This run uses the IHP SG13G2 PDK with a modified .lib file. The gates' delay, capacitance and power values were changed, so the results differ from those of the original IHP SG13G2. The other PDK files (.lef, .gds, wire RC) are unchanged.

### src/rtl/l2_port_scheduler_pkg.sv
// Shared configuration and types for the L2 port scheduler.
//   L2_NUM_PORTS / L2_SUB_ID_W : default requester count and sub-id width
//   L2_PORT_IDX_W              : port index field width in a write-route entry (up to 16 ports)
//   l2_wr_route_t              : pending write burst {port, words remaining - 1}
//   l2_words_m1()              : data words minus one for a data-carrying request
package l2_port_scheduler_pkg;

    localparam int L2_NUM_PORTS  = 2;
    localparam int L2_SUB_ID_W   = 4;
    localparam int L2_PORT_IDX_W = 4;

    typedef struct packed {
        logic [L2_PORT_IDX_W-1:0] port;
        logic [4:0]               remaining;
    } l2_wr_route_t;

    // AMO stores carry exactly one word; plain writes carry amo_burst+1 words.
    function automatic logic [4:0] l2_words_m1(input logic is_amo, input logic [4:0] amo_burst);
        return is_amo ? 5'd0 : amo_burst;
    endfunction

endpackage

### src/rtl/l2_port_scheduler_if.sv
// Request, write-data and memory-side signals of the L2 port scheduler.
//   master : scheduler view (pops requester FIFOs, drives the memory request/write stage)
//   slave  : environment view (requester FIFOs and the L2 memory)
interface l2_port_scheduler_if
    import l2_port_scheduler_pkg::*;
#(
    parameter int NUM_PORTS = L2_NUM_PORTS,
    parameter int SUB_ID_W  = L2_SUB_ID_W
);
    localparam int ID_W = $clog2(NUM_PORTS) + SUB_ID_W;

    logic [NUM_PORTS-1:0]               req_valid;
    logic [NUM_PORTS-1:0][29:0]         req_addr;
    logic [NUM_PORTS-1:0]               req_rnw;
    logic [NUM_PORTS-1:0]               req_is_amo;
    logic [NUM_PORTS-1:0][4:0]          req_amo_burst;
    logic [NUM_PORTS-1:0][SUB_ID_W-1:0] req_sub_id;
    logic [NUM_PORTS-1:0]               req_pop;

    logic [NUM_PORTS-1:0]               wr_valid;
    logic [NUM_PORTS-1:0][31:0]         wr_data;
    logic [NUM_PORTS-1:0][3:0]          wr_be;
    logic [NUM_PORTS-1:0]               wr_pop;

    logic                               mem_req_valid;
    logic [29:0]                        mem_addr;
    logic                               mem_rnw;
    logic                               mem_is_amo;
    logic [4:0]                         mem_amo_burst;
    logic [ID_W-1:0]                    mem_id;
    logic                               mem_req_pop;

    logic [31:0]                        mem_wr_data;
    logic [3:0]                         mem_wr_be;
    logic                               mem_wr_valid;
    logic                               mem_wr_read;

    modport master (
        input  req_valid, req_addr, req_rnw, req_is_amo, req_amo_burst, req_sub_id,
        input  wr_valid, wr_data, wr_be, mem_req_pop, mem_wr_read,
        output req_pop, wr_pop, mem_req_valid, mem_addr, mem_rnw, mem_is_amo,
        output mem_amo_burst, mem_id, mem_wr_data, mem_wr_be, mem_wr_valid
    );

    modport slave (
        output req_valid, req_addr, req_rnw, req_is_amo, req_amo_burst, req_sub_id,
        output wr_valid, wr_data, wr_be, mem_req_pop, mem_wr_read,
        input  req_pop, wr_pop, mem_req_valid, mem_addr, mem_rnw, mem_is_amo,
        input  mem_amo_burst, mem_id, mem_wr_data, mem_wr_be, mem_wr_valid
    );

endinterface

### src/rtl/l2_port_scheduler_rr_arbiter.sv
// Round-robin arbiter with its own priority pointer.
//   clk, rst  : clock, synchronous active-high reset (pointer -> 0)
//   req       : per-port request vector
//   advance   : grant taken this cycle; pointer moves past the winner
//   gnt       : one-hot grant (combinational)
//   gnt_idx   : encoded winner
//   gnt_any   : some request present
module l2_rr_arbiter #(
    parameter int NUM_PORTS = 2,
    localparam int PW = $clog2(NUM_PORTS)
) (
    input  logic                 clk,
    input  logic                 rst,
    input  logic [NUM_PORTS-1:0] req,
    input  logic                 advance,
    output logic [NUM_PORTS-1:0] gnt,
    output logic [PW-1:0]        gnt_idx,
    output logic                 gnt_any
);
    logic [PW-1:0] ptr_q, ptr_d;

    always_comb begin
        gnt_idx = '0;
        gnt_any = 1'b0;
        // Scan priority distance from farthest to nearest so the nearest
        // requester at or after the pointer is the last one to win.
        for (int k = NUM_PORTS - 1; k >= 0; k--) begin
            for (int i = 0; i < NUM_PORTS; i++) begin
                if (req[i] && i == (int'(ptr_q) + k) % NUM_PORTS) begin
                    gnt_idx = PW'(i);
                    gnt_any = 1'b1;
                end
            end
        end
        for (int i = 0; i < NUM_PORTS; i++) begin
            gnt[i] = gnt_any && gnt_idx == PW'(i);
        end
        ptr_d = ptr_q;
        if (advance && gnt_any) begin
            ptr_d = (gnt_idx == PW'(NUM_PORTS - 1)) ? '0 : gnt_idx + PW'(1);
        end
    end

    always_ff @(posedge clk) begin
        if (rst) ptr_q <= '0;
        else     ptr_q <= ptr_d;
    end

endmodule

### src/rtl/l2_port_scheduler.sv
// Shares one L2 request/write-data channel among NUM_PORTS requesters.
//   clk, rst : clock, synchronous active-high reset
//   bus      : requester FIFOs (req_*, wr_*) on one side, L2 memory (mem_*) on the other
// Requests are granted round-robin into a one-entry registered stage. Each
// data-carrying grant queues {port, words-1} so write words are steered from
// the granted ports in grant order, independently of the request stage.
module l2_port_scheduler
    import l2_port_scheduler_pkg::*;
#(
    parameter int NUM_PORTS = L2_NUM_PORTS,
    parameter int SUB_ID_W  = L2_SUB_ID_W,
    parameter int WRQ_DEPTH = 4
) (
    input  logic              clk,
    input  logic              rst,
    l2_port_scheduler_if.master bus
);
    localparam int PW = $clog2(NUM_PORTS);
    localparam int QW = $clog2(WRQ_DEPTH);

    logic [NUM_PORTS-1:0] elig, gnt;
    logic [PW-1:0]        gnt_idx;
    logic                 gnt_any, stage_free, grant_fire;

    // request stage
    logic                   mem_req_valid_q, mem_req_valid_d;
    logic [29:0]            mem_addr_q, mem_addr_d;
    logic                   mem_rnw_q, mem_rnw_d;
    logic                   mem_is_amo_q, mem_is_amo_d;
    logic [4:0]             mem_amo_burst_q, mem_amo_burst_d;
    logic [PW+SUB_ID_W-1:0] mem_id_q, mem_id_d;

    // write-route queue
    l2_wr_route_t         wrq_mem [WRQ_DEPTH];
    l2_wr_route_t         wrq_head, push_entry;
    logic [QW-1:0]        wr_ptr_q, wr_ptr_d, rd_ptr_q, rd_ptr_d;
    logic [QW:0]          cnt_q, cnt_d;
    logic                 wrq_full, wrq_empty, wrq_push, wrq_pop, wr_fire;
    logic [NUM_PORTS-1:0] head_sel;

    assign wrq_full   = cnt_q == (QW+1)'(WRQ_DEPTH);
    assign wrq_empty  = cnt_q == '0;
    assign wrq_head   = wrq_mem[rd_ptr_q];
    assign stage_free = !mem_req_valid_q || bus.mem_req_pop;
    assign grant_fire = stage_free && gnt_any;

    // Writes wait on a full route queue; reads bypass so they are not blocked behind them.
    always_comb begin
        for (int i = 0; i < NUM_PORTS; i++) begin
            elig[i] = bus.req_valid[i] && (bus.req_rnw[i] || !wrq_full);
        end
    end

    l2_rr_arbiter #(.NUM_PORTS(NUM_PORTS)) u_arb (
        .clk     (clk),
        .rst     (rst),
        .req     (elig),
        .advance (grant_fire),
        .gnt     (gnt),
        .gnt_idx (gnt_idx),
        .gnt_any (gnt_any)
    );

    assign bus.req_pop = grant_fire ? gnt : '0;

    always_comb begin
        mem_req_valid_d = mem_req_valid_q && !bus.mem_req_pop;
        mem_addr_d      = mem_addr_q;
        mem_rnw_d       = mem_rnw_q;
        mem_is_amo_d    = mem_is_amo_q;
        mem_amo_burst_d = mem_amo_burst_q;
        mem_id_d        = mem_id_q;
        wrq_push        = 1'b0;
        push_entry      = '0;
        for (int i = 0; i < NUM_PORTS; i++) begin
            if (grant_fire && gnt[i]) begin
                mem_req_valid_d = 1'b1;
                mem_addr_d      = bus.req_addr[i];
                mem_rnw_d       = bus.req_rnw[i];
                mem_is_amo_d    = bus.req_is_amo[i];
                mem_amo_burst_d = bus.req_amo_burst[i];
                mem_id_d        = {PW'(i), bus.req_sub_id[i]};
                wrq_push        = !bus.req_rnw[i];
                push_entry      = '{port:      L2_PORT_IDX_W'(i),
                                    remaining: l2_words_m1(bus.req_is_amo[i], bus.req_amo_burst[i])};
            end
        end
    end

    // Write steering from the port at the head of the route queue.
    always_comb begin
        bus.mem_wr_valid = 1'b0;
        bus.mem_wr_data  = '0;
        bus.mem_wr_be    = '0;
        for (int i = 0; i < NUM_PORTS; i++) begin
            head_sel[i] = !wrq_empty && wrq_head.port == L2_PORT_IDX_W'(i);
            if (head_sel[i]) begin
                bus.mem_wr_valid = bus.wr_valid[i];
                bus.mem_wr_data  = bus.wr_data[i];
                bus.mem_wr_be    = bus.wr_be[i];
            end
        end
        wr_fire = bus.mem_wr_valid && bus.mem_wr_read;
        wrq_pop = wr_fire && wrq_head.remaining == 5'd0;
        for (int i = 0; i < NUM_PORTS; i++) begin
            bus.wr_pop[i] = wr_fire && head_sel[i];
        end
        wr_ptr_d = wrq_push ? wr_ptr_q + QW'(1) : wr_ptr_q;
        rd_ptr_d = wrq_pop  ? rd_ptr_q + QW'(1) : rd_ptr_q;
        cnt_d    = cnt_q + (QW+1)'(wrq_push) - (QW+1)'(wrq_pop);
    end

    always_ff @(posedge clk) begin
        if (rst) begin
            mem_req_valid_q <= 1'b0;
            mem_addr_q      <= '0;
            mem_rnw_q       <= 1'b0;
            mem_is_amo_q    <= 1'b0;
            mem_amo_burst_q <= '0;
            mem_id_q        <= '0;
            wr_ptr_q        <= '0;
            rd_ptr_q        <= '0;
            cnt_q           <= '0;
        end else begin
            mem_req_valid_q <= mem_req_valid_d;
            mem_addr_q      <= mem_addr_d;
            mem_rnw_q       <= mem_rnw_d;
            mem_is_amo_q    <= mem_is_amo_d;
            mem_amo_burst_q <= mem_amo_burst_d;
            mem_id_q        <= mem_id_d;
            wr_ptr_q        <= wr_ptr_d;
            rd_ptr_q        <= rd_ptr_d;
            cnt_q           <= cnt_d;
        end
    end

    // Entry storage needs no reset: the count defines what is live. Push never
    // targets the head entry while it is being drained (that would need a full queue).
    always_ff @(posedge clk) begin
        if (wrq_push) wrq_mem[wr_ptr_q] <= push_entry;
        if (wr_fire && !wrq_pop) wrq_mem[rd_ptr_q].remaining <= wrq_head.remaining - 5'd1;
    end

    assign bus.mem_req_valid = mem_req_valid_q;
    assign bus.mem_addr      = mem_addr_q;
    assign bus.mem_rnw       = mem_rnw_q;
    assign bus.mem_is_amo    = mem_is_amo_q;
    assign bus.mem_amo_burst = mem_amo_burst_q;
    assign bus.mem_id        = mem_id_q;

endmodule

### src/flat_wrapper.sv
// flat-port wrapper written by rule: the top's interface ports become plain ports
module l2_port_scheduler_flat import l2_port_scheduler_pkg::*;
#(
    parameter int NUM_PORTS = L2_NUM_PORTS,
    parameter int SUB_ID_W  = L2_SUB_ID_W,
    parameter int WRQ_DEPTH = 4
)
  (clk, rst, bus_req_valid, bus_req_addr, bus_req_rnw, bus_req_is_amo, bus_req_amo_burst, bus_req_sub_id, bus_wr_valid, bus_wr_data, bus_wr_be, bus_mem_req_pop, bus_mem_wr_read, bus_req_pop, bus_wr_pop, bus_mem_req_valid, bus_mem_addr, bus_mem_rnw, bus_mem_is_amo, bus_mem_amo_burst, bus_mem_id, bus_mem_wr_data, bus_mem_wr_be, bus_mem_wr_valid);
  l2_port_scheduler_if #(.NUM_PORTS(NUM_PORTS), .SUB_ID_W(SUB_ID_W)) bus_i ();
  input  logic clk;
  input  logic rst;
  input wire logic [$bits(bus_i.req_valid)-1:0] bus_req_valid;
  input wire logic [$bits(bus_i.req_addr)-1:0] bus_req_addr;
  input wire logic [$bits(bus_i.req_rnw)-1:0] bus_req_rnw;
  input wire logic [$bits(bus_i.req_is_amo)-1:0] bus_req_is_amo;
  input wire logic [$bits(bus_i.req_amo_burst)-1:0] bus_req_amo_burst;
  input wire logic [$bits(bus_i.req_sub_id)-1:0] bus_req_sub_id;
  input wire logic [$bits(bus_i.wr_valid)-1:0] bus_wr_valid;
  input wire logic [$bits(bus_i.wr_data)-1:0] bus_wr_data;
  input wire logic [$bits(bus_i.wr_be)-1:0] bus_wr_be;
  input wire logic [$bits(bus_i.mem_req_pop)-1:0] bus_mem_req_pop;
  input wire logic [$bits(bus_i.mem_wr_read)-1:0] bus_mem_wr_read;
  output wire logic [$bits(bus_i.req_pop)-1:0] bus_req_pop;
  output wire logic [$bits(bus_i.wr_pop)-1:0] bus_wr_pop;
  output wire logic [$bits(bus_i.mem_req_valid)-1:0] bus_mem_req_valid;
  output wire logic [$bits(bus_i.mem_addr)-1:0] bus_mem_addr;
  output wire logic [$bits(bus_i.mem_rnw)-1:0] bus_mem_rnw;
  output wire logic [$bits(bus_i.mem_is_amo)-1:0] bus_mem_is_amo;
  output wire logic [$bits(bus_i.mem_amo_burst)-1:0] bus_mem_amo_burst;
  output wire logic [$bits(bus_i.mem_id)-1:0] bus_mem_id;
  output wire logic [$bits(bus_i.mem_wr_data)-1:0] bus_mem_wr_data;
  output wire logic [$bits(bus_i.mem_wr_be)-1:0] bus_mem_wr_be;
  output wire logic [$bits(bus_i.mem_wr_valid)-1:0] bus_mem_wr_valid;
  assign bus_i.req_valid = bus_req_valid;
  assign bus_i.req_addr = bus_req_addr;
  assign bus_i.req_rnw = bus_req_rnw;
  assign bus_i.req_is_amo = bus_req_is_amo;
  assign bus_i.req_amo_burst = bus_req_amo_burst;
  assign bus_i.req_sub_id = bus_req_sub_id;
  assign bus_i.wr_valid = bus_wr_valid;
  assign bus_i.wr_data = bus_wr_data;
  assign bus_i.wr_be = bus_wr_be;
  assign bus_i.mem_req_pop = bus_mem_req_pop;
  assign bus_i.mem_wr_read = bus_mem_wr_read;
  assign bus_req_pop = bus_i.req_pop;
  assign bus_wr_pop = bus_i.wr_pop;
  assign bus_mem_req_valid = bus_i.mem_req_valid;
  assign bus_mem_addr = bus_i.mem_addr;
  assign bus_mem_rnw = bus_i.mem_rnw;
  assign bus_mem_is_amo = bus_i.mem_is_amo;
  assign bus_mem_amo_burst = bus_i.mem_amo_burst;
  assign bus_mem_id = bus_i.mem_id;
  assign bus_mem_wr_data = bus_i.mem_wr_data;
  assign bus_mem_wr_be = bus_i.mem_wr_be;
  assign bus_mem_wr_valid = bus_i.mem_wr_valid;
  l2_port_scheduler #(.NUM_PORTS(NUM_PORTS), .SUB_ID_W(SUB_ID_W), .WRQ_DEPTH(WRQ_DEPTH)) u_core (.clk(clk), .rst(rst), .bus(bus_i));
endmodule
### config.mk
export PLATFORM = ihp-sg13g2
export DESIGN_NAME = l2_port_scheduler_flat
export DESIGN_NICKNAME = d
export VERILOG_FILES = /design/src/rtl/l2_port_scheduler_pkg.sv /design/src/rtl/l2_port_scheduler_if.sv /design/src/rtl/l2_port_scheduler_rr_arbiter.sv /design/src/rtl/l2_port_scheduler.sv /design/src/flat_wrapper.sv
export SDC_FILE = /design/constraint.sdc
export NUM_CORES = 1
export LEC_CHECK = 0
export BUFFER_PORTS_ARGS = -buffer_cell sg13g2_buf_2
export CORE_AREA = 24 24 170 173
export DETAILED_ROUTE_END_ITERATION = 8
export DIE_AREA = 0 0 194 197
export LIB_FILES = /design/modified/sg13g2_stdcell_typ_1p20V_25C.lib
export PLACE_DENSITY = 0.71
export SETUP_SLACK_MARGIN = 0.3
export SLEW_MARGIN = 20
export SYNTH_ARGS = -nofsm -noshare
export SYNTH_HDL_FRONTEND = slang
export SYNTH_SLANG_ARGS = --single-unit
export TNS_END_PERCENT = 5
### constraint.sdc
create_clock -name clk -period 1.2 [get_ports clk]
set_input_delay 0.18 -clock clk [delete_from_list [all_inputs] [get_ports clk]]
set_output_delay 0.18 -clock clk [all_outputs]
set_load 0.05 [all_outputs]
### ihp-sg13g2_excerpts/config.mk
# Excerpt of ihp-sg13g2/config.mk
# A value set with ?= is a default, which the design's own settings replace.
export DONT_USE_CELLS += \
sg13g2_lgcp_1 \
sg13g2_sighold \
sg13g2_slgcp_1 \
sg13g2_dfrbp_2
export CORE_MARGIN ?= 17.5
export PLACE_DENSITY ?= 0.65
export MIN_ROUTING_LAYER    ?= Metal2
export MAX_ROUTING_LAYER    ?= Metal5
### ihp-sg13g2_excerpts/tech.lef
# Excerpt of ihp-sg13g2/lef/sg13g2_tech.lef
LAYER Metal2
  TYPE ROUTING ;
  DIRECTION VERTICAL ;
  PITCH 0.48 ;
  WIDTH 0.20 ;
END Metal2
LAYER Metal3
  TYPE ROUTING ;
  DIRECTION HORIZONTAL ;
  PITCH 0.42 ;
  WIDTH 0.20 ;
END Metal3
LAYER Metal4
  TYPE ROUTING ;
  DIRECTION VERTICAL ;
  PITCH 0.48 ;
  WIDTH 0.20 ;
END Metal4
LAYER Metal5
  TYPE ROUTING ;
  DIRECTION HORIZONTAL ;
  PITCH 0.42 ;
  WIDTH 0.20 ;
END Metal5
# Excerpt of ihp-sg13g2/lef/sg13g2_stdcell.lef
SITE CoreSite
  CLASS CORE ;
  SIZE 0.48 BY 3.78 ;
END CoreSite
### ihp-sg13g2_excerpts/setRC.tcl
# Excerpt of ihp-sg13g2/setRC.tcl
# Resistance in kohm and capacitance in pF, per um of wire. Final timing uses extracted values instead.
set_layer_rc -layer Metal2 -resistance 2.53519E-03 -capacitance 1.69121E-04
set_layer_rc -layer Metal3 -resistance 1.54329E-03 -capacitance 1.82832E-04
set_layer_rc -layer Metal4 -resistance 6.31424E-04 -capacitance 1.66454E-04
set_layer_rc -layer Metal5 -resistance 6.84051E-04 -capacitance 8.57431E-05
set_wire_rc -signal -resistance 2.07259E-03 -capacitance 1.73072E-04
set_wire_rc -clock -resistance 2.48603E-03 -capacitance 1.44812E-04
### ihp-sg13g2_excerpts/modified/cells.lib
/* Modified .lib (not the original IHP SG13G2 values) */
/* An excerpt, not the whole library; the values are the modified ones that the flow read. It holds,
   for a selection of cell families, the type with the most instances after synthesis of run 1. Some
   cells of the worst setup path after synthesis of run 1 are included. Some of that path's arcs
   have their delay table, with only the index points near the path's slews and loads. Where several
   tables fit an arc's edges, the slowest sets its delay; tables that set no delay on this path are
   left out. Further tables are examples, with their first few index points only. Other cells,
   attributes and tables are omitted. */
/* /design/modified/sg13g2_stdcell_typ_1p20V_25C.lib (modified) */
library (sg13g2_stdcell_typ_1p20V_25C) {
  delay_model : table_lookup;
  capacitive_load_unit (1,pf);
  leakage_power_unit : "1pW";
  time_unit : "1ns";
  voltage_unit : "1V";
  input_threshold_pct_fall : 50;
  input_threshold_pct_rise : 50;
  nom_voltage : 1.2;
  output_threshold_pct_fall : 50;
  output_threshold_pct_rise : 50;
  slew_lower_threshold_pct_fall : 20;
  slew_lower_threshold_pct_rise : 20;
  slew_upper_threshold_pct_fall : 80;
  slew_upper_threshold_pct_rise : 80;
  power_lut_template (POWER_7x7ds1) {
    variable_1 : input_transition_time;
    variable_2 : total_output_net_capacitance;
  }
  lu_table_template (TIMING_DELAY_7x7ds1) {
    variable_1 : input_net_transition;
    variable_2 : total_output_net_capacitance;
  }
  power_lut_template (passive_POWER_7x1ds1) {
    variable_1 : input_transition_time;
  }
  cell (sg13g2_a21oi_1) {
    area : 9.072;
    cell_leakage_power : 156.833;
    pin (Y) {
      direction : "output";
      function : "!((A1*A2)+B1)";
      max_capacitance : 0.3;
      timing () {
        related_pin : "A2";
        timing_sense : negative_unate;
        timing_type : combinational;
        cell_rise (TIMING_DELAY_7x7ds1) {
          index_1 ("0.0186, 0.0966");
          index_2 ("0.039, 0.0648");
          values ( \
            "0.238046, 0.366541", \
            "0.266707, 0.395158" \
          );
        }
      }
    }
    pin (A1) {
      direction : "input";
      capacitance : 0.0039181;
    }
    pin (A2) {
      direction : "input";
      capacitance : 0.00396434;
    }
    pin (B1) {
      direction : "input";
      capacitance : 0.00374178;
    }
  }
  cell (sg13g2_and2_1) {
    area : 9.072;
    cell_leakage_power : 220.176;
    pin (X) {
      direction : "output";
      function : "(A*B)";
      max_capacitance : 0.3;
      timing () {
        related_pin : "A";
        timing_sense : positive_unate;
        timing_type : combinational;
        cell_rise (TIMING_DELAY_7x7ds1) {
          index_1 ("0.0186, 0.0966, 0.174");
          index_2 ("0.001, 0.0234");
          values ( \
            "0.0636456, 0.129679", \
            "0.0945477, 0.161515", \
            "0.114827, 0.182587" \
          );
        }
      }
    }
    pin (A) {
      direction : "input";
      capacitance : 0.00272054;
    }
    pin (B) {
      direction : "input";
      capacitance : 0.00271365;
    }
  }
  cell (sg13g2_buf_1) {
    area : 7.2576;
    cell_leakage_power : 107.007;
    pin (X) {
      direction : "output";
      function : "A";
      max_capacitance : 0.3;
      timing () {
        related_pin : "A";
        timing_sense : positive_unate;
        timing_type : combinational;
        cell_rise (TIMING_DELAY_7x7ds1) {
          index_1 ("0.0186, 0.0966, 0.174");
          index_2 ("0.001, 0.0234, 0.039, 0.0648, 0.108");
          values ( \
            "0.0278325, 0.0645764, 0.088979, 0.129259, 0.196543", \
            "0.0464656, 0.0835677, 0.10801, 0.148226, 0.215613", \
            "0.0581213, 0.0956362, 0.120032, 0.160316, 0.227613" \
          );
        }
      }
    }
    pin (A) {
      direction : "input";
      capacitance : 0.00226339;
    }
  }
  cell (sg13g2_buf_2) {
    area : 9.072;
    pin (X) {
      direction : "output";
      function : "A";
      max_capacitance : 0.6;
      timing () {
        related_pin : "A";
        timing_sense : positive_unate;
        timing_type : combinational;
        cell_rise (TIMING_DELAY_7x7ds1) {
          index_1 ("0.0186, 0.0966, 0.174");
          index_2 ("0.0468, 0.078");
          values ( \
            "0.0706731, 0.0951815", \
            "0.0922449, 0.116726", \
            "0.10664, 0.131159" \
          );
        }
      }
    }
    pin (A) {
      direction : "input";
      capacitance : 0.00261926;
    }
  }
  cell (sg13g2_dfrbpq_1) {
    area : 48.9888;
    cell_leakage_power : 602.409;
    pin (Q) {
      direction : "output";
      function : "IQ";
      max_capacitance : 0.3;
      timing () {
        related_pin : "CLK";
        timing_sense : non_unate;
        timing_type : rising_edge;
        cell_rise (TIMING_DELAY_7x7ds1) {
          index_1 ("0.0186, 0.0966, 0.174");
          index_2 ("0.001, 0.0234");
          values ( \
            "0.0859716, 0.121856", \
            "0.106636, 0.142836", \
            "0.120754, 0.156888" \
          );
        }
      }
    }
    pin (CLK) {
      direction : "input";
      capacitance : 0.00321283;
      internal_power () {
        rise_power (passive_POWER_7x1ds1) {
          index_1 ("0.0186, 0.0966");
          values ( \
            "0.0165702, 0.0159907" \
          );
        }
      }
    }
    pin (D) {
      direction : "input";
      capacitance : 0.00164676;
    }
    pin (RESET_B) {
      direction : "input";
      capacitance : 0.00590053;
    }
    ff (IQ,IQN) {
      clear : "RESET_B'";
      clocked_on : "CLK";
      next_state : "D";
    }
  }
  cell (sg13g2_inv_1) {
    area : 5.4432;
    cell_leakage_power : 63.0032;
    pin (Y) {
      direction : "output";
      function : "!(A)";
      max_capacitance : 0.3;
      timing () {
        related_pin : "A";
        timing_sense : negative_unate;
        timing_type : combinational;
        cell_rise (TIMING_DELAY_7x7ds1) {
          index_1 ("0.0186, 0.0966");
          index_2 ("0.001, 0.0234");
          values ( \
            "0.0143953, 0.0594278", \
            "0.0278834, 0.0891653" \
          );
        }
      }
    }
    pin (A) {
      direction : "input";
      capacitance : 0.00332624;
    }
  }
  cell (sg13g2_mux2_1) {
    area : 18.144;
    cell_leakage_power : 443.41;
    pin (X) {
      direction : "output";
      function : "(!S*A0)+(S*A1)";
      max_capacitance : 0.3;
      timing () {
        related_pin : "A0";
        timing_sense : positive_unate;
        timing_type : combinational;
        cell_rise (TIMING_DELAY_7x7ds1) {
          index_1 ("0.0186, 0.0966");
          index_2 ("0.001, 0.0234");
          values ( \
            "0.0427694, 0.0810001", \
            "0.0619949, 0.100406" \
          );
        }
      }
      internal_power () {
        related_pin : "S";
        rise_power (POWER_7x7ds1) {
          index_1 ("0.0186, 0.0966");
          index_2 ("0.001, 0.0234, 0.039");
          values ( \
            "0.0115275, 0.0120109, 0.0120458", \
            "0.0114115, 0.0118703, 0.0119445" \
          );
        }
      }
    }
    pin (A0) {
      direction : "input";
      capacitance : 0.00344788;
    }
    pin (A1) {
      direction : "input";
      capacitance : 0.00357692;
    }
    pin (S) {
      direction : "input";
      capacitance : 0.00626238;
    }
  }
  cell (sg13g2_nand2_1) {
    area : 7.2576;
    cell_leakage_power : 128.368;
    pin (Y) {
      direction : "output";
      function : "!(A*B)";
      max_capacitance : 0.3;
      timing () {
        related_pin : "B";
        timing_sense : negative_unate;
        timing_type : combinational;
        cell_fall (TIMING_DELAY_7x7ds1) {
          index_1 ("0.0966, 0.174");
          index_2 ("0.001, 0.0234, 0.039");
          values ( \
            "0.0441739, 0.122144, 0.169851", \
            "0.0547387, 0.145306, 0.195361" \
          );
        }
      }
      internal_power () {
        related_pin : "B";
        rise_power (POWER_7x7ds1) {
          index_1 ("0.0186, 0.0966");
          index_2 ("0.001, 0.0234, 0.039");
          values ( \
            "0.00157288, 0.00169185, 0.00167195", \
            "0.00144987, 0.00158208, 0.00158627" \
          );
        }
      }
    }
    pin (A) {
      direction : "input";
      capacitance : 0.00409802;
    }
    pin (B) {
      direction : "input";
      capacitance : 0.00422893;
    }
  }
  cell (sg13g2_nand3_1) {
    area : 9.072;
    pin (Y) {
      direction : "output";
      function : "!(A*B*C)";
      max_capacitance : 0.3;
      timing () {
        related_pin : "C";
        timing_sense : negative_unate;
        timing_type : combinational;
        cell_fall (TIMING_DELAY_7x7ds1) {
          index_1 ("0.0186, 0.0966");
          index_2 ("0.001, 0.0234");
          values ( \
            "0.0422918, 0.14246", \
            "0.0613407, 0.165585" \
          );
        }
      }
    }
    pin (A) {
      direction : "input";
      capacitance : 0.00408927;
    }
    pin (B) {
      direction : "input";
      capacitance : 0.00427348;
    }
    pin (C) {
      direction : "input";
      capacitance : 0.00423042;
    }
  }
  cell (sg13g2_nor2_1) {
    area : 7.2576;
    cell_leakage_power : 140.141;
    pin (Y) {
      direction : "output";
      function : "!(A+B)";
      max_capacitance : 0.3;
      timing () {
        related_pin : "A";
        timing_sense : negative_unate;
        timing_type : combinational;
        cell_rise (TIMING_DELAY_7x7ds1) {
          index_1 ("0.0186, 0.0966");
          index_2 ("0.001, 0.0234");
          values ( \
            "0.0331388, 0.136604", \
            "0.0518324, 0.161192" \
          );
        }
      }
    }
    pin (A) {
      direction : "input";
      capacitance : 0.00328393;
    }
    pin (B) {
      direction : "input";
      capacitance : 0.00315258;
    }
  }
  cell (sg13g2_o21ai_1) {
    area : 9.072;
    cell_leakage_power : 144.37;
    pin (Y) {
      direction : "output";
      function : "!((A1+A2)*B1)";
      max_capacitance : 0.3;
      timing () {
        related_pin : "B1";
        timing_sense : negative_unate;
        timing_type : combinational;
        when : "(!A1 * A2)";
        cell_rise (TIMING_DELAY_7x7ds1) {
          index_1 ("0.0186, 0.0966");
          index_2 ("0.001, 0.0234, 0.039");
          values ( \
            "0.0146783, 0.0581633, 0.0874446", \
            "0.0279955, 0.0824634, 0.112381" \
          );
        }
      }
    }
    pin (A1) {
      direction : "input";
      capacitance : 0.00401214;
    }
    pin (A2) {
      direction : "input";
      capacitance : 0.00397531;
    }
    pin (B1) {
      direction : "input";
      capacitance : 0.00381946;
    }
  }
  cell (sg13g2_or3_2) {
    area : 14.5152;
    cell_leakage_power : 289.654;
    pin (X) {
      direction : "output";
      function : "(A+B+C)";
      max_capacitance : 0.6;
      timing () {
        related_pin : "A";
        timing_sense : positive_unate;
        timing_type : combinational;
        cell_rise (TIMING_DELAY_7x7ds1) {
          index_1 ("0.0186, 0.0966, 0.174");
          index_2 ("0.001, 0.0468");
          values ( \
            "0.0372343, 0.074063", \
            "0.0591225, 0.0963045", \
            "0.0748045, 0.113001" \
          );
        }
      }
    }
    pin (A) {
      direction : "input";
      capacitance : 0.00346482;
    }
    pin (B) {
      direction : "input";
      capacitance : 0.00337886;
    }
    pin (C) {
      direction : "input";
      capacitance : 0.00321159;
    }
  }
  cell (sg13g2_tiehi) {
    area : 7.2576;
    cell_leakage_power : 81.2925;
    pin (L_HI) {
      direction : "output";
      function : "1";
    }
  }
  cell (sg13g2_xnor2_1) {
    area : 14.5152;
    cell_leakage_power : 186.976;
    pin (Y) {
      direction : "output";
      function : "!(A^B)";
      max_capacitance : 0.3;
      timing () {
        related_pin : "A";
        timing_sense : non_unate;
        timing_type : combinational;
        cell_rise (TIMING_DELAY_7x7ds1) {
          index_1 ("0.0186, 0.0966, 0.174");
          index_2 ("0.001, 0.0234");
          values ( \
            "0.0320937, 0.109985", \
            "0.0483433, 0.128964", \
            "0.0584378, 0.145357" \
          );
        }
      }
    }
    pin (A) {
      direction : "input";
      capacitance : 0.00713967;
    }
    pin (B) {
      direction : "input";
      capacitance : 0.00646215;
    }
  }
}
The following results are with the modified .lib, not the original.
# Yosys cells after proc, flatten, opt, wreduce, memory -nomap -nowiden
# Memories as Yosys holds them, arrays and structs flattened. A register that Yosys moved wholly into a read port is not among the register bits.
# Cells that the tools add are included.
# totals
ff_bits	51
mem_bits_rw	24
in_bits	162
out_inout_bits	84
word_cells	98
memories	1
# classes
addsub	7
n_eq_ne	3
muxes	39
n_bitwise	2
reduce_logical	36
# mem_list
memory	depth	word_bits	read_ports	rd_clocked_by_memory_dff	write_ports	line	text
u_core.wrq_mem	4	6	1	1	2	l2_port_scheduler.sv:34	l2_wr_route_t wrq_mem [WRQ_DEPTH];
# ops
cell	n
$logic_not A32 Y1	2
$mux W32	2
$mux W30	2
$mux W5	7
$mux W1	22
$logic_and A1 B1 Y1	20
$mux W4	2
$logic_not A1 Y1	7
$mux W2	3
$mux W6	1
$logic_not A5 Y1	1
$sub A5 B1 Y5 const B	1
$add A2 B1 Y2 const B	2
$eq A4 B1 Y1 const B	1
$logic_not A4 Y1	1
$add A3 B1 Y3	1
$eq A3 B3 Y1 const B	1
$logic_not A3 Y1	1
$logic_or A1 B1 Y1	3
$sub A3 B1 Y3	1
$add A1 B1 Y1 const B	2
$eq A2 B2 Y1 const A	1
$reduce_bool A2 Y1	1
$and A1 B1 Y1 const A	1
$not A1 Y1	1

# Logic depth before layout (Yosys ltp)
# Gate-level depths: netlist of run 1.
# depth
depth_word	15
mapped_depth	10
ltp_nobuf	7

# Cells and area by module
# A second synthesis of run 1 with hierarchy kept.
# hier_totals
cells_unflattened	567
area_unflattened_um2	8801.7
# by_module_without_submodules
mod	instances	cells_each	area_per_inst_um2	seq_area_each_um2
l2_port_scheduler	1	555	8660.1	3723.1
l2_rr_arbiter	1	12	141.5	49.0

# Worst setup path after synthesis of run 1
# No wires, ideal clock.
# synth_timing
path_type	reg2out
start	reg with a tool-made name
end	out bus_mem_wr_data[10]
t_arrival_ps	881
required_time_ps	1020
setup_slack_ps	139
stages_incl_launch_ff	9
n_path_buf	3
cell_sequence	dfrbpq_1 -> buf_2 -> nand2b_1 -> nand3_1 -> o21ai_1 -> buf_1 -> buf_1 -> nand2_1 -> a21oi_1
# synth_lines
element	line	text
to (decl)	flat_wrapper.sv:31	output wire logic [$bits(bus_i.mem_wr_data)-1:0] bus_mem_wr_data;

# The excerpt's cells in the synthesized netlist of run 1
# synth_cells_by_type
cell_type	n	total_area_um2
nand2_1	118	856.4
dfrbpq_1	77	3772.1
a21oi_1	75	680.4
o21ai_1	54	489.9
buf_1	52	377.4
mux2_1	48	870.9
nor2_1	21	152.4
inv_1	10	54.4
nand3_1	9	81.6
xnor2_1	6	87.1
and2_1	4	36.3
buf_2	3	27.2
or3_2	1	14.5
tiehi	1	7.3
types not in the excerpt (15)	91	1246.4
total	570	8754.4

# Cell delays on the worst setup path before layout of run 1
# No wires, ideal clock.
# synth_path_start
path_type	reg2out
launch_clock_arrival_ns	0.0000
# synth_arcs
cell_type	pins	edge_in_out	in_slew_ns	fanout	load_pF	cell_delay_ns	t_out_ns
dfrbpq_1	CLK -> Q	rise -> rise	0.0000	3	0.0152	0.1038	0.1038
buf_2	A -> X	rise -> rise	0.0395	10	0.0528	0.0812	0.1850
nand2b_1	A_N -> Y	rise -> rise	0.0652	1	0.0044	0.0607	0.2457
nand3_1	C -> Y	rise -> fall	0.0247	1	0.0037	0.0560	0.3016
o21ai_1	B1 -> Y	fall -> rise	0.0416	1	0.0023	0.0213	0.3229
buf_1	A -> X	rise -> rise	0.0336	10	0.0376	0.0905	0.4134
buf_1	A -> X	rise -> rise	0.0903	10	0.0440	0.1142	0.5276
nand2_1	B -> Y	rise -> fall	0.1046	1	0.0039	0.0555	0.5832
a21oi_1	A2 -> Y	fall -> rise	0.0326	1	0.0500	0.2980	0.8812
# synth_path_end
t_arrival_ns	0.8812
required_time_ns	1.0200
setup_slack_ns	0.1388

The following results are with the modified .lib, not the original.
==> flow_summary.json, run 1 <==
{
  "place_ws_ns": 0.105,
  "multi_input_area_um2": 4850,
  "fin_crit_sh": 0.831,
  "htreeDepth": 4,
  "slew_headroom": 0.916,
  "die_y_um": 197,
  "netlist_area_um2": 8750,
  "yosysWarnings": 1,
  "p_leak_nw": 748,
  "seq_area_um2": 3780,
  "io_buffers": 245,
  "arrival_ns": 1.08,
  "first_global_vias": 5322,
  "p_sw_mw": 3.29,
  "rows": 38,
  "fillCellCount": 1022,
  "seq_power_share": 0.476,
  "area_delta_synth_final_pct": 58.0,
  "via_per_inst": 5.65,
  "grt_first_pass_wirelength_mm": 41.4,
  "ys_seq_area_frac": 0.431,
  "critPathSlowestCell": "mux4_1",
  "vias": 5454,
  "dr.pass1.iters": 5,
  "hold_viol_final": 0,
  "drive_gt1_frac": 0.406,
  "fin_skew_ns": 0.0218,
  "ys_ff_latch": 77,
  "drc": 0,
  "path_buf_inv": 4,
  "antenna_violating_nets_post_route": 0,
  "numClockSinks": 77,
  "nWellTaps": 0,
  "hold_class": "in -> reg",
  "endpoint_kind": "flip-flop",
  "synth_area_leaders": "dfrbpq_1 43%, mux2_1 9.9%, nand2_1 9.8%",
  "drv_fanout": 1,
  "start_kind": "flip-flop",
  "cp_cell_sequence": "mux4_1 -> buf_2 -> mux2_2 -> nand3b_1 -> buf_1 -> buf_1 -> a21oi_2 -> nand3b_1 -> buf_1 -> mux2_1",
  "yosysTopAreaCell": "dfrbpq_1",
  "critPathKind": "reg -> reg",
  "status": "complete, but fails checks",
  "wirelength_mm": 29.4,
  "grt-ovfl-total": 0,
  "setup_viol": 0,
  "synth_cell_types": 29,
  "pwr-share-comb": 0.295,
  "post-route-min-period_ns": 0.997,
  "path_delay_family": "multiplexers",
  "synthSimpleGateAreaFrac": 0.178,
  "setup_slack_ns": 0.203,
  "tns_ns": 0,
  "track_usage": 0.0993,
  "cts_buffers": 17,
  "synth_comb_area_leader": "compound AO/OA/AOI/OAI gates",
  "drt_iter0_drc": 355,
  "critical_path.max_fanout": 4,
  "rsz0062_at_grt": "true",
  "switching_share": 0.257,
  "cap_violations": 0,
  "die_w_um": 194,
  "fmax_mhz": 1000,
  "crit_path_max_incr_delay_ns": 0.13,
  "ir_drop_mv": 30.2,
  "muxShareOfSynthArea": 0.126,
  "final_cell_mix": "227 x buf_2, 77 x tiehi, 75 x nand2_1",
  "cts_tree": "built",
  "insertion_delay_ns": 0.16,
  "place_congestion": 0.637,
  "drv_slew": 0,
  "p_int_mw": 9.49,
  "netlist_instances": 570,
  "io_pins": 246,
  "grt_start_max_net_pins": 17,
  "synth_xor_area_frac": 0.0133,
  "final_common_cell": "buf_2",
  "wl_per_cell_um": 30.4,
  "clkTransAtPathRegs_ns": 0.01,
  "dpl.hpwl_mm": 23.3,
  "dieArea_um2": 38200,
  "tightest_slew_ns": 0.211,
  "power_density_nw_per_um2": 924,
  "diodes": 0,
  "cpMostUsedCell": "buf_1",
  "core_um2": 21000,
  "cts_max_path_buffers": 2,
  "root_buffer": "buf_8",
  "syn_area_per_cell_um2": 15.4,
  "start_util": 0.418,
  "clkPwrFrac": 0.230,
  "nNetsFinal": 1114,
  "antenna_found_initial": 0,
  "yosysTopAreaCellShare": 0.431,
  "violations": "max-fanout violations",
  "worst_ep_required_time_ns": 1.28,
  "synth-compound-area-share": 0.193
}
## cell usage after synthesis
cell and instances:
buf_1 52, a221oi_1 2, tiehi 1, nand2_1 118, or3_2 1, and3_1 1, and2_1 4, a22oi_1 2
mux4_1 6, or2_1 1, nand3b_1 6, o21ai_1 54, a21o_1 36, dfrbpq_1 77, nor2_1 21, nand3_1 9
xor2_1 2, buf_2 3, nand2b_1 12, nand4_1 6, nor2b_1 4, buf_16 1, a21o_2 1, nor4_2 1
mux2_1 48, a21oi_1 75, xnor2_1 6, inv_1 10, nor3_1 10
## routing by layer
metal   GRT usage  vias to the layer above  routed length, um
Metal5          0                        -                  8
Metal4    0.00196                        2               1290
Metal3      0.145                      200              12200
Metal2      0.262                     2524              15900
Metal1          -                     2728                  -
## flip-flops by register name (all words and copies together), names as in the netlist, named ones only
name / cells
u_core.bus.mem_id: 5
u_core.bus.mem_rnw: 1
u_core.bus.mem_amo_burst: 5
u_core.bus.mem_addr: 30
u_core.u_arb.ptr_q: 1
u_core.wrq_mem: 24
u_core.bus.mem_req_valid: 1
u_core.cnt_q: 3
u_core.wr_ptr_q: 2
u_core.rd_ptr_q: 2
u_core.bus.mem_is_amo: 1
## power by group through the flow
stage	sequential, mW	clock, mW	combinational, mW
6_report	6.08	2.94	3.76
2_1_floorplan	6.22	0	1.92
3_5_place_dp	6.09	0	2.93
3_3_place_gp	6.08	0	2.87
5_1_grt	6.10	3.08	3.96
4_1_cts	6.07	2.97	3.64
## layout make-up
class | instances | area share
clock inverter | 3 | 0.00118
tie | 77 | 0.0404
timing repair buffer | 343 | 0.270
inverter | 10 | 0.00393
multi-input combinational | 426 | 0.351
clock buffer | 29 | 0.0605
sequential | 77 | 0.273
## through the flow
step	hold WS [ns]	cell area [um^2]	util	instances	power, mW
finish	0.110	13800	0.660	965	12.8
floorplan	0.156	9470	-	646	8.14
global route	0.107	13800	0.660	965	13.1
global placement	0.166	11800	0.561	904	8.95
CTS	0.104	13700	0.656	959	12.7
detailed placement	0.170	11800	0.561	904	9.02
## repair_timing
action	CTS	global route
pin swaps	44	8
resized for setup	168	10
hold buffers	0	0
hold endpoints to repair	0	0
setup endpoints to repair	93	96
setup buffers	23	6
cloned	0	0
## cell families (layout without fill, tap and decap cells)
logic type,count (synthesis),count (layout)
AOI/OAI and AO/OA,170,170
DFF,77,77
buffers and inverters,66,385
other,1,77
xor gates and xnor gates,8,8
muxes,54,54
and+or+nand+nor,194,194
## worst paths after layout
kind	end	start	slack (ns)	cells after the start
setup / recovery	u_core.wrq_mem[1][4]$_DFFE_PP_	flip-flop	0.20	10
setup reg to reg	u_core.wrq_mem[1][4]$_DFFE_PP_	flip-flop	0.20	10
hold reg to reg	u_core.wrq_mem[2][5]$_DFFE_PP_	u_core.wrq_mem[2][5]$_DFFE_PP_	0.18	2
hold / removal	u_core.bus.mem_id[1]$_SDFFE_PP0P_	rst	0.11	2
Note: power is estimated with default switching activity, not from simulation.
==> inputs of run 2 (changes only) <==
--- a/config.mk
+++ b/config.mk
@@ -5,12 +5,13 @@
 export SDC_FILE = /design/constraint.sdc
 export NUM_CORES = 1
 export LEC_CHECK = 0
+export ABC_AREA = 1
 export BUFFER_PORTS_ARGS = -buffer_cell sg13g2_buf_2
-export CORE_AREA = 24 24 170 173
+export CORE_AREA = 24 24 171 174
 export DETAILED_ROUTE_END_ITERATION = 8
-export DIE_AREA = 0 0 194 197
+export DIE_AREA = 0 0 195 198
 export LIB_FILES = /design/modified/sg13g2_stdcell_typ_1p20V_25C.lib
-export PLACE_DENSITY = 0.71
+export PLACE_DENSITY = 0.73
 export SETUP_SLACK_MARGIN = 0.3
 export SLEW_MARGIN = 20
 export SYNTH_ARGS = -nofsm -noshare
==> constraint.sdc (replaced) <==
create_clock -name clk -period 0.8 [get_ports clk]
set_input_delay 0.12 -clock clk [delete_from_list [all_inputs] [get_ports clk]]
set_output_delay 0.12 -clock clk [all_outputs]
set_load 0.05 [all_outputs]
The following results are with the modified .lib, not the original.
==> run 2 against run 1 <==
Effect of this change:
- the run ends with max-fanout violations, negative setup slack unresolved
- hold slack worse by 0.056 ns
- final cell count up 24%
- combinational power increased to 2.8 times the previous value
- critical endpoint is now u_core.cnt_q[2]$_SDFF_PP0_
- largest cell class is now non-clock buffers
==> flow_summary.json, run 2 <==
{
  "final_cell_mix": "237 x buf_2, 152 x o21ai_1, 132 x nand2_1",
  "synth.top_cells.by_count": "161 x nand2_1, 152 x o21ai_1, 118 x inv_1",
  "critical_path.max_fanout": 5,
  "nWellTaps": 0,
  "hold_viol_final": 0,
  "drv_fanout": 1,
  "syn_area_per_cell_um2": 12.3,
  "status": "complete, but fails checks",
  "netlist_instances": 718,
  "synth_area_leaders": "dfrbpq_1 43%, o21ai_1 16%, nand2_1 13%",
  "yosysWarnings": 1,
  "critPathKind": "reg -> reg",
  "ys_seq_area_frac": 0.427,
  "slew_headroom": 0.949,
  "endpoint_kind": "flip-flop",
  "cap_violations": 0,
  "die_w_um": 195,
  "vias": 5733,
  "fin_crit_sh": 1.17,
  "r2r_slack_ns": -0.14,
  "post-route-min-period_ns": 0.936,
  "wirelength_mm": 26.8,
  "wl_metal4_um": 569,
  "dieArea_um2": 38600,
  "arrival_ns": 1.02,
  "nNetsFinal": 1349,
  "htreeDepth": 4,
  "antenna_found_initial": 0,
  "rsz0062_at_grt": "true",
  "tightest_slew_ns": 0.128,
  "cts_tree": "built",
  "core_um2": 21700,
  "power_density_nw_per_um2": 1690,
  "netlist_area_um2": 8830,
  "yosysTopAreaCell": "dfrbpq_1",
  "grt_start_max_net_pins": 17,
  "antenna_violating_nets_post_route": 0,
  "area_delta_synth_final_pct": 64.9,
  "cts_buffers": 17,
  "drive_gt1_frac": 0.363,
  "via_per_inst": 4.78,
  "wl_per_cell_um": 22.3,
  "synth_most_common_cell": "nand2_1",
  "fin_skew_ns": 0.00574,
  "largest_reg_flops": 30,
  "drc": 0,
  "setup_viol": 73,
  "grt_first_pass_wirelength_mm": 39.2,
  "die_y_um": 198,
  "setup_slack_ns": -0.136,
  "root_buffer": "buf_8",
  "grt-ovfl-total": 0,
  "fmax_mhz": 1070,
  "ir_drop_mv": 26.2,
  "dr.pass1.iters": 4,
  "ys_ff_latch": 77,
  "cts_max_path_buffers": 2,
  "numClockSinks": 77,
  "start_util": 0.408,
  "route.metal3.wl_mm": 12.9,
  "yosysTopAreaCellShare": 0.427,
  "dpl.hpwl_mm": 21.9,
  "crit_path_max_incr_delay_ns": 0.11,
  "io_pins": 246,
  "synth_cell_types": 26,
  "drv_slew": 0,
  "path_delay_family": "simple AND/OR/NAND/NOR gates",
  "cp_cell_sequence": "buf_8 -> buf_1 -> o21ai_1 -> nor2_1 -> or2_1 -> or3_1 -> or3_2 -> buf_1 -> or3_1 -> xnor2_1 -> o21ai_1 -> nand2_1 -> nor2b_1",
  "critPathSlowestCell": "dfrbpq_2",
  "violations": "max-fanout violations, negative setup slack",
  "place_congestion": 0.635,
  "final_common_cell": "buf_2",
  "p_leak_nw": 719,
  "path_buf_inv": 3,
  "start_kind": "flip-flop",
  "min-delay-start": "rst",
  "hold_class": "in -> reg",
  "rows": 39,
  "worst_ep_required_time_ns": 0.89,
  "wl_metal2_mm": 13.3,
  "io_buffers": 245,
  "synthFlopType": "dfrbpq_1",
  "p_total_mw": 24.7,
  "insertion_delay_ns": 0.15,
  "diodes": 0,
  "place_ws_ns": -0.150,
  "clkTransAtPathRegs_ns": 0.01,
  "drt_iter0_drc": 182,
  "fillCellCount": 1120,
  "track_usage": 0.0894,
  "first_global_vias": 5911
}
-- run 2: cell count changes in the layout (fill, tap and decap cells not counted), moves of 13 or more --
cell     delta
a21o_1     -30
a21oi_1    -30
a21oi_2    -36
buf_1      +24
buf_4      +51
buf_8      -19
inv_1     +100
mux2_1     -46
nand2_1    +57
nand3_1    +31
nor2_1     +13
nor2_2     +36
o21ai_1    +98
-- run 2: area by class of cell --
cell class | instances | area (um^2) | area share
Tie cell | 77 | 559 | 0.0384
Timing Repair Buffer | 410 | 4340 | 0.298
Inverter | 122 | 704 | 0.0483
Multi-Input combinational cell | 482 | 4330 | 0.298
Clock inverter | 3 | 16.3 | 0.00112
Clock buffer | 29 | 836 | 0.0574
Sequential cell | 77 | 3780 | 0.259
-- run 2: worst paths after layout --
kind | endpoint | depth (start not counted)
max | u_core.cnt_q[2]$_SDFF_PP0_ | 13
min | u_core.cnt_q[0]$_SDFF_PP0_ | 2
max reg2reg | u_core.cnt_q[2]$_SDFF_PP0_ | 13
min reg2reg | u_core.wrq_mem[3][5]$_DFFE_PP_ | 2
-- run 2: layer usage --
layer | track usage | vias up | share of wire
Metal2 | 0.208 | 2440 | 0.50
Metal1 | - | 3185 | -
Metal5 | 0 | - | 0.0019
Metal3 | 0.156 | 104 | 0.48
Metal4 | 0 | 4 | 0.021
-- run 2: stage by stage --
step                cells  hold WS (ns)  setup TNS, ns  cell area, um^2   util
finish               1200        0.0546          -4.45            14600  0.673
global route         1200        0.0438         -11.40            14600  0.673
CTS                  1197        0.0449          -7.85            14100  0.652
detailed placement   1150         0.172          -8.03            12700  0.587
floorplan             794         0.153          -2.45             9400      -
global placement     1150         0.171          -5.83            12700  0.587
-- run 2: logic make-up (layout without fill, tap and decap cells) --
logic type / count (synthesis) / count (layout) / share of synthesized area
AO/OA/AOI/OAI: 167 / 167 / 0.174
multiplexers: 1 / 1 / 0.00205
flip-flops: 77 / 77 / 0.427
AND/OR/NAND/NOR: 308 / 308 / 0.278
other: 1 / 77 / 0.000822
XOR/XNOR: 6 / 6 / 0.00986
buffers and inverters: 158 / 564 / 0.108
-- run 2: power by group --
group	total (mW)	internal [mW]	switching, mW
registers	9.96	9.58	0.382
clock network	4.35	2.99	1.36
logic	10.4	4.17	6.19
total	24.7	16.7	7.94
-- run 2: timing repair --
item | 4_1_cts | 5_1_grt
gates resized for setup | 85 | 95
setup buffers | 15 | 3
hold buffers | 0 | 0
setup endpoints to repair | 118 | 118
pin swaps | 19 | 17
==> inputs of run 3 (changes only) <==
--- a/config.mk
+++ b/config.mk
@@ -11,7 +11,7 @@
 export DETAILED_ROUTE_END_ITERATION = 8
 export DIE_AREA = 0 0 195 198
 export LIB_FILES = /design/modified/sg13g2_stdcell_typ_1p20V_25C.lib
-export PLACE_DENSITY = 0.73
+export PLACE_DENSITY = 0.7
 export SETUP_SLACK_MARGIN = 0.3
 export SLEW_MARGIN = 20
 export SYNTH_ARGS = -nofsm -noshare
==> constraint.sdc (replaced) <==
create_clock -name clk -period 0.9 [get_ports clk]
set_input_delay 0.135 -clock clk [delete_from_list [all_inputs] [get_ports clk]]
set_output_delay 0.135 -clock clk [all_outputs]
set_load 0.05 [all_outputs]
The following results are with the modified .lib, not the original.
==> run 3 against run 2 <==
Effect of this change:
- the run still ends with max-fanout violations, negative setup slack unresolved
- sequential power shrank 11%
- sequential cell count is the same
- via count is 0.26% higher
- final cell count decreased by 3.1%
- critical endpoint unchanged
- largest power group unchanged
==> flow_summary.json, run 3 (synthesis results as in run 2) <==
{
  "switching_share": 0.325,
  "drc": 0,
  "htreeDepth": 4,
  "antenna_found_initial": 0,
  "insertion_delay_ns": 0.15,
  "start_kind": "flip-flop",
  "placed_cell_area_um2": 12400,
  "tightest_slew_ns": 0.150,
  "antenna_violating_nets_post_route": 0,
  "cts_tree": "built",
  "fin_cells": 1163,
  "rsz0062_at_grt": "true",
  "nWellTaps": 0,
  "io_pins": 246,
  "dr.pass1.iters": 5,
  "largest_reg_flops": 30,
  "rr_endpoint": "u_core.cnt_q[2]$_SDFF_PP0_",
  "hold_class": "in -> reg",
  "ir_drop_mv": 44.3,
  "p_total_mw": 22.3,
  "p_int_mw": 15.1,
  "final_cell_mix": "234 x buf_2, 152 x o21ai_1, 119 x nand2_1",
  "post-route-min-period_ns": 0.925,
  "area_delta_synth_final_pct": 63.8,
  "dpl.hpwl_mm": 21.6,
  "wl_per_cell_um": 23.4,
  "grt_start_max_net_pins": 17,
  "place_congestion": 0.636,
  "violations": "max-fanout violations, negative setup slack",
  "vias": 5748,
  "fmax_mhz": 1080,
  "route.metal3.wl_mm": 12.8,
  "rr_worst_depth": 13,
  "fin_area_um2": 14500,
  "diodes": 0,
  "setup_viol": 3,
  "hold_slack_ns": 0.0730,
  "drv_slew": 0,
  "p_leak_nw": 731,
  "fin_crit_sh": 1.03,
  "slew_headroom": 0.940,
  "critPathSlowestCell": "dfrbpq_2",
  "grt-ovfl-total": 0,
  "track_usage": 0.0921,
  "dieArea_um2": 38600,
  "via_per_inst": 4.94,
  "status": "complete, but fails checks",
  "drt_iter0_drc": 260,
  "numClockSinks": 77,
  "drive_gt1_frac": 0.365,
  "die_w_um": 195,
  "place_inst": 1120,
  "cp_cell_sequence": "inv_2 -> buf_2 -> nor2_1 -> nor2_1 -> or2_1 -> or3_1 -> or3_2 -> buf_1 -> or3_1 -> xnor2_1 -> o21ai_1 -> nand2_1 -> nor2b_1",
  "arrival_ns": 1.01,
  "clkTransAtPathRegs_ns": 0.01,
  "crit_path_max_incr_delay_ns": 0.10,
  "cts_buffers": 17,
  "first_global_vias": 5868,
  "hold_viol_final": 0,
  "clkPwrFrac": 0.174,
  "worst_ep_required_time_ns": 0.99,
  "p_sw_mw": 7.25,
  "cts_max_path_buffers": 2,
  "nNetsFinal": 1312,
  "power_density_nw_per_um2": 1540,
  "grt_first_pass_wirelength_mm": 40.1,
  "root_buffer": "buf_8",
  "fin_skew_ns": 0.00570,
  "wirelength_mm": 27.2,
  "endpoint_kind": "flip-flop",
  "critical_path.max_fanout": 4,
  "die_y_um": 198,
  "drv_fanout": 1,
  "core_um2": 21700,
  "start_util": 0.408,
  "final_common_cell": "buf_2",
  "rows": 39,
  "io_buffers": 245,
  "cap_violations": 0,
  "critPathKind": "reg -> reg",
  "wl_metal2_mm": 13.7,
  "crit_path_end": "u_core.cnt_q[2]$_SDFF_PP0_",
  "setup_slack_ns": -0.0248,
  "pwr-share-comb": 0.430,
  "r2r_slack_ns": -0.02,
  "seq_power_share": 0.396,
  "wl_metal4_um": 711,
  "cts-hold-fix-buffers": 0
}
## run 3: cell count changes in the layout (fill, tap and decap cells not counted), moves of 6 or more
cell     previous run  this run
buf_4              61        55
buf_1              98        66
nor2_2             38        17
nor2_1             32        53
nand2_1           132       119
nand2_2            32        45
buf_16             19        26
## run 3: repair_timing
action | CTS | global route
hold endpoints to repair | 0 | 0
setup endpoints to repair | 117 | 117
pin swaps | 18 | 40
setup buffers | 8 | 3
gates resized for setup | 136 | 65
## run 3: power groups by stage
stage	registers, mW	clock network, mW	logic [mW]
2_1_floorplan	9.22	0	4.49
3_3_place_gp	8.85	0	7.30
3_5_place_dp	8.86	0	7.36
4_1_cts	8.85	3.95	9.03
5_1_grt	8.90	4.08	10.2
6_report	8.84	3.88	9.60
## run 3: how the worst min path moves through the flow
stage,from,end,slack (ns),depth (start not counted)
CTS,rst,u_core.cnt_q[0]$_SDFF_PP0_,0.06,2
finish,rst,u_core.cnt_q[0]$_SDFF_PP0_,0.07,2
global placement,u_core.wrq_mem[2][5]$_DFFE_PP_,u_core.wrq_mem[2][5]$_DFFE_PP_,0.17,2
floorplan,u_core.wrq_mem[3][5]$_DFFE_PP_,u_core.wrq_mem[3][5]$_DFFE_PP_,0.15,2
global route,rst,u_core.cnt_q[0]$_SDFF_PP0_,0.06,2
detailed placement,u_core.wrq_mem[1][5]$_DFFE_PP_,u_core.wrq_mem[1][5]$_DFFE_PP_,0.17,2
## run 3: cell type report
type / count / area (um^2)
multi-input combinational: 482 / 4320
clock inverter: 3 / 16.3
clock buffer: 29 / 836
timing repair buffer: 373 / 4240
tie: 77 / 559
inverter: 122 / 722
fill: 1122 / 7190
sequential: 77 / 3780
## run 3: critical path, delay by kind of cell, from the launching register on
kind	cells	cell delay (ns)
AND/OR/NAND/NOR	8	0.49
buffers and inverters	3	0.11
flip-flops	1	0.10
AO/OA/AOI/OAI	1	0.08
XOR/XNOR	1	0.07
## run 3: per-layer routing
metal   vias to the layer above  GRT usage  share of wire
Metal1                     3122          -              -
Metal3                      121      0.156           0.47
Metal4                        0          0          0.026
Metal5                        -          0              0
Metal2                     2505      0.220           0.50
## run 3: through the flow
| stage | worst slack [ns] | utilization | TNS, ns |
|---|---|---|---|
| global placement | -0.0277 | 0.572 | -0.159 |
| global route | -0.110 | 0.668 | -3.22 |
| CTS | -0.0187 | 0.649 | -0.117 |
| detailed placement | -0.0401 | 0.572 | -0.393 |
| floorplan | -0.0210 | - | -0.206 |
| finish | -0.0248 | 0.668 | -0.0290 |
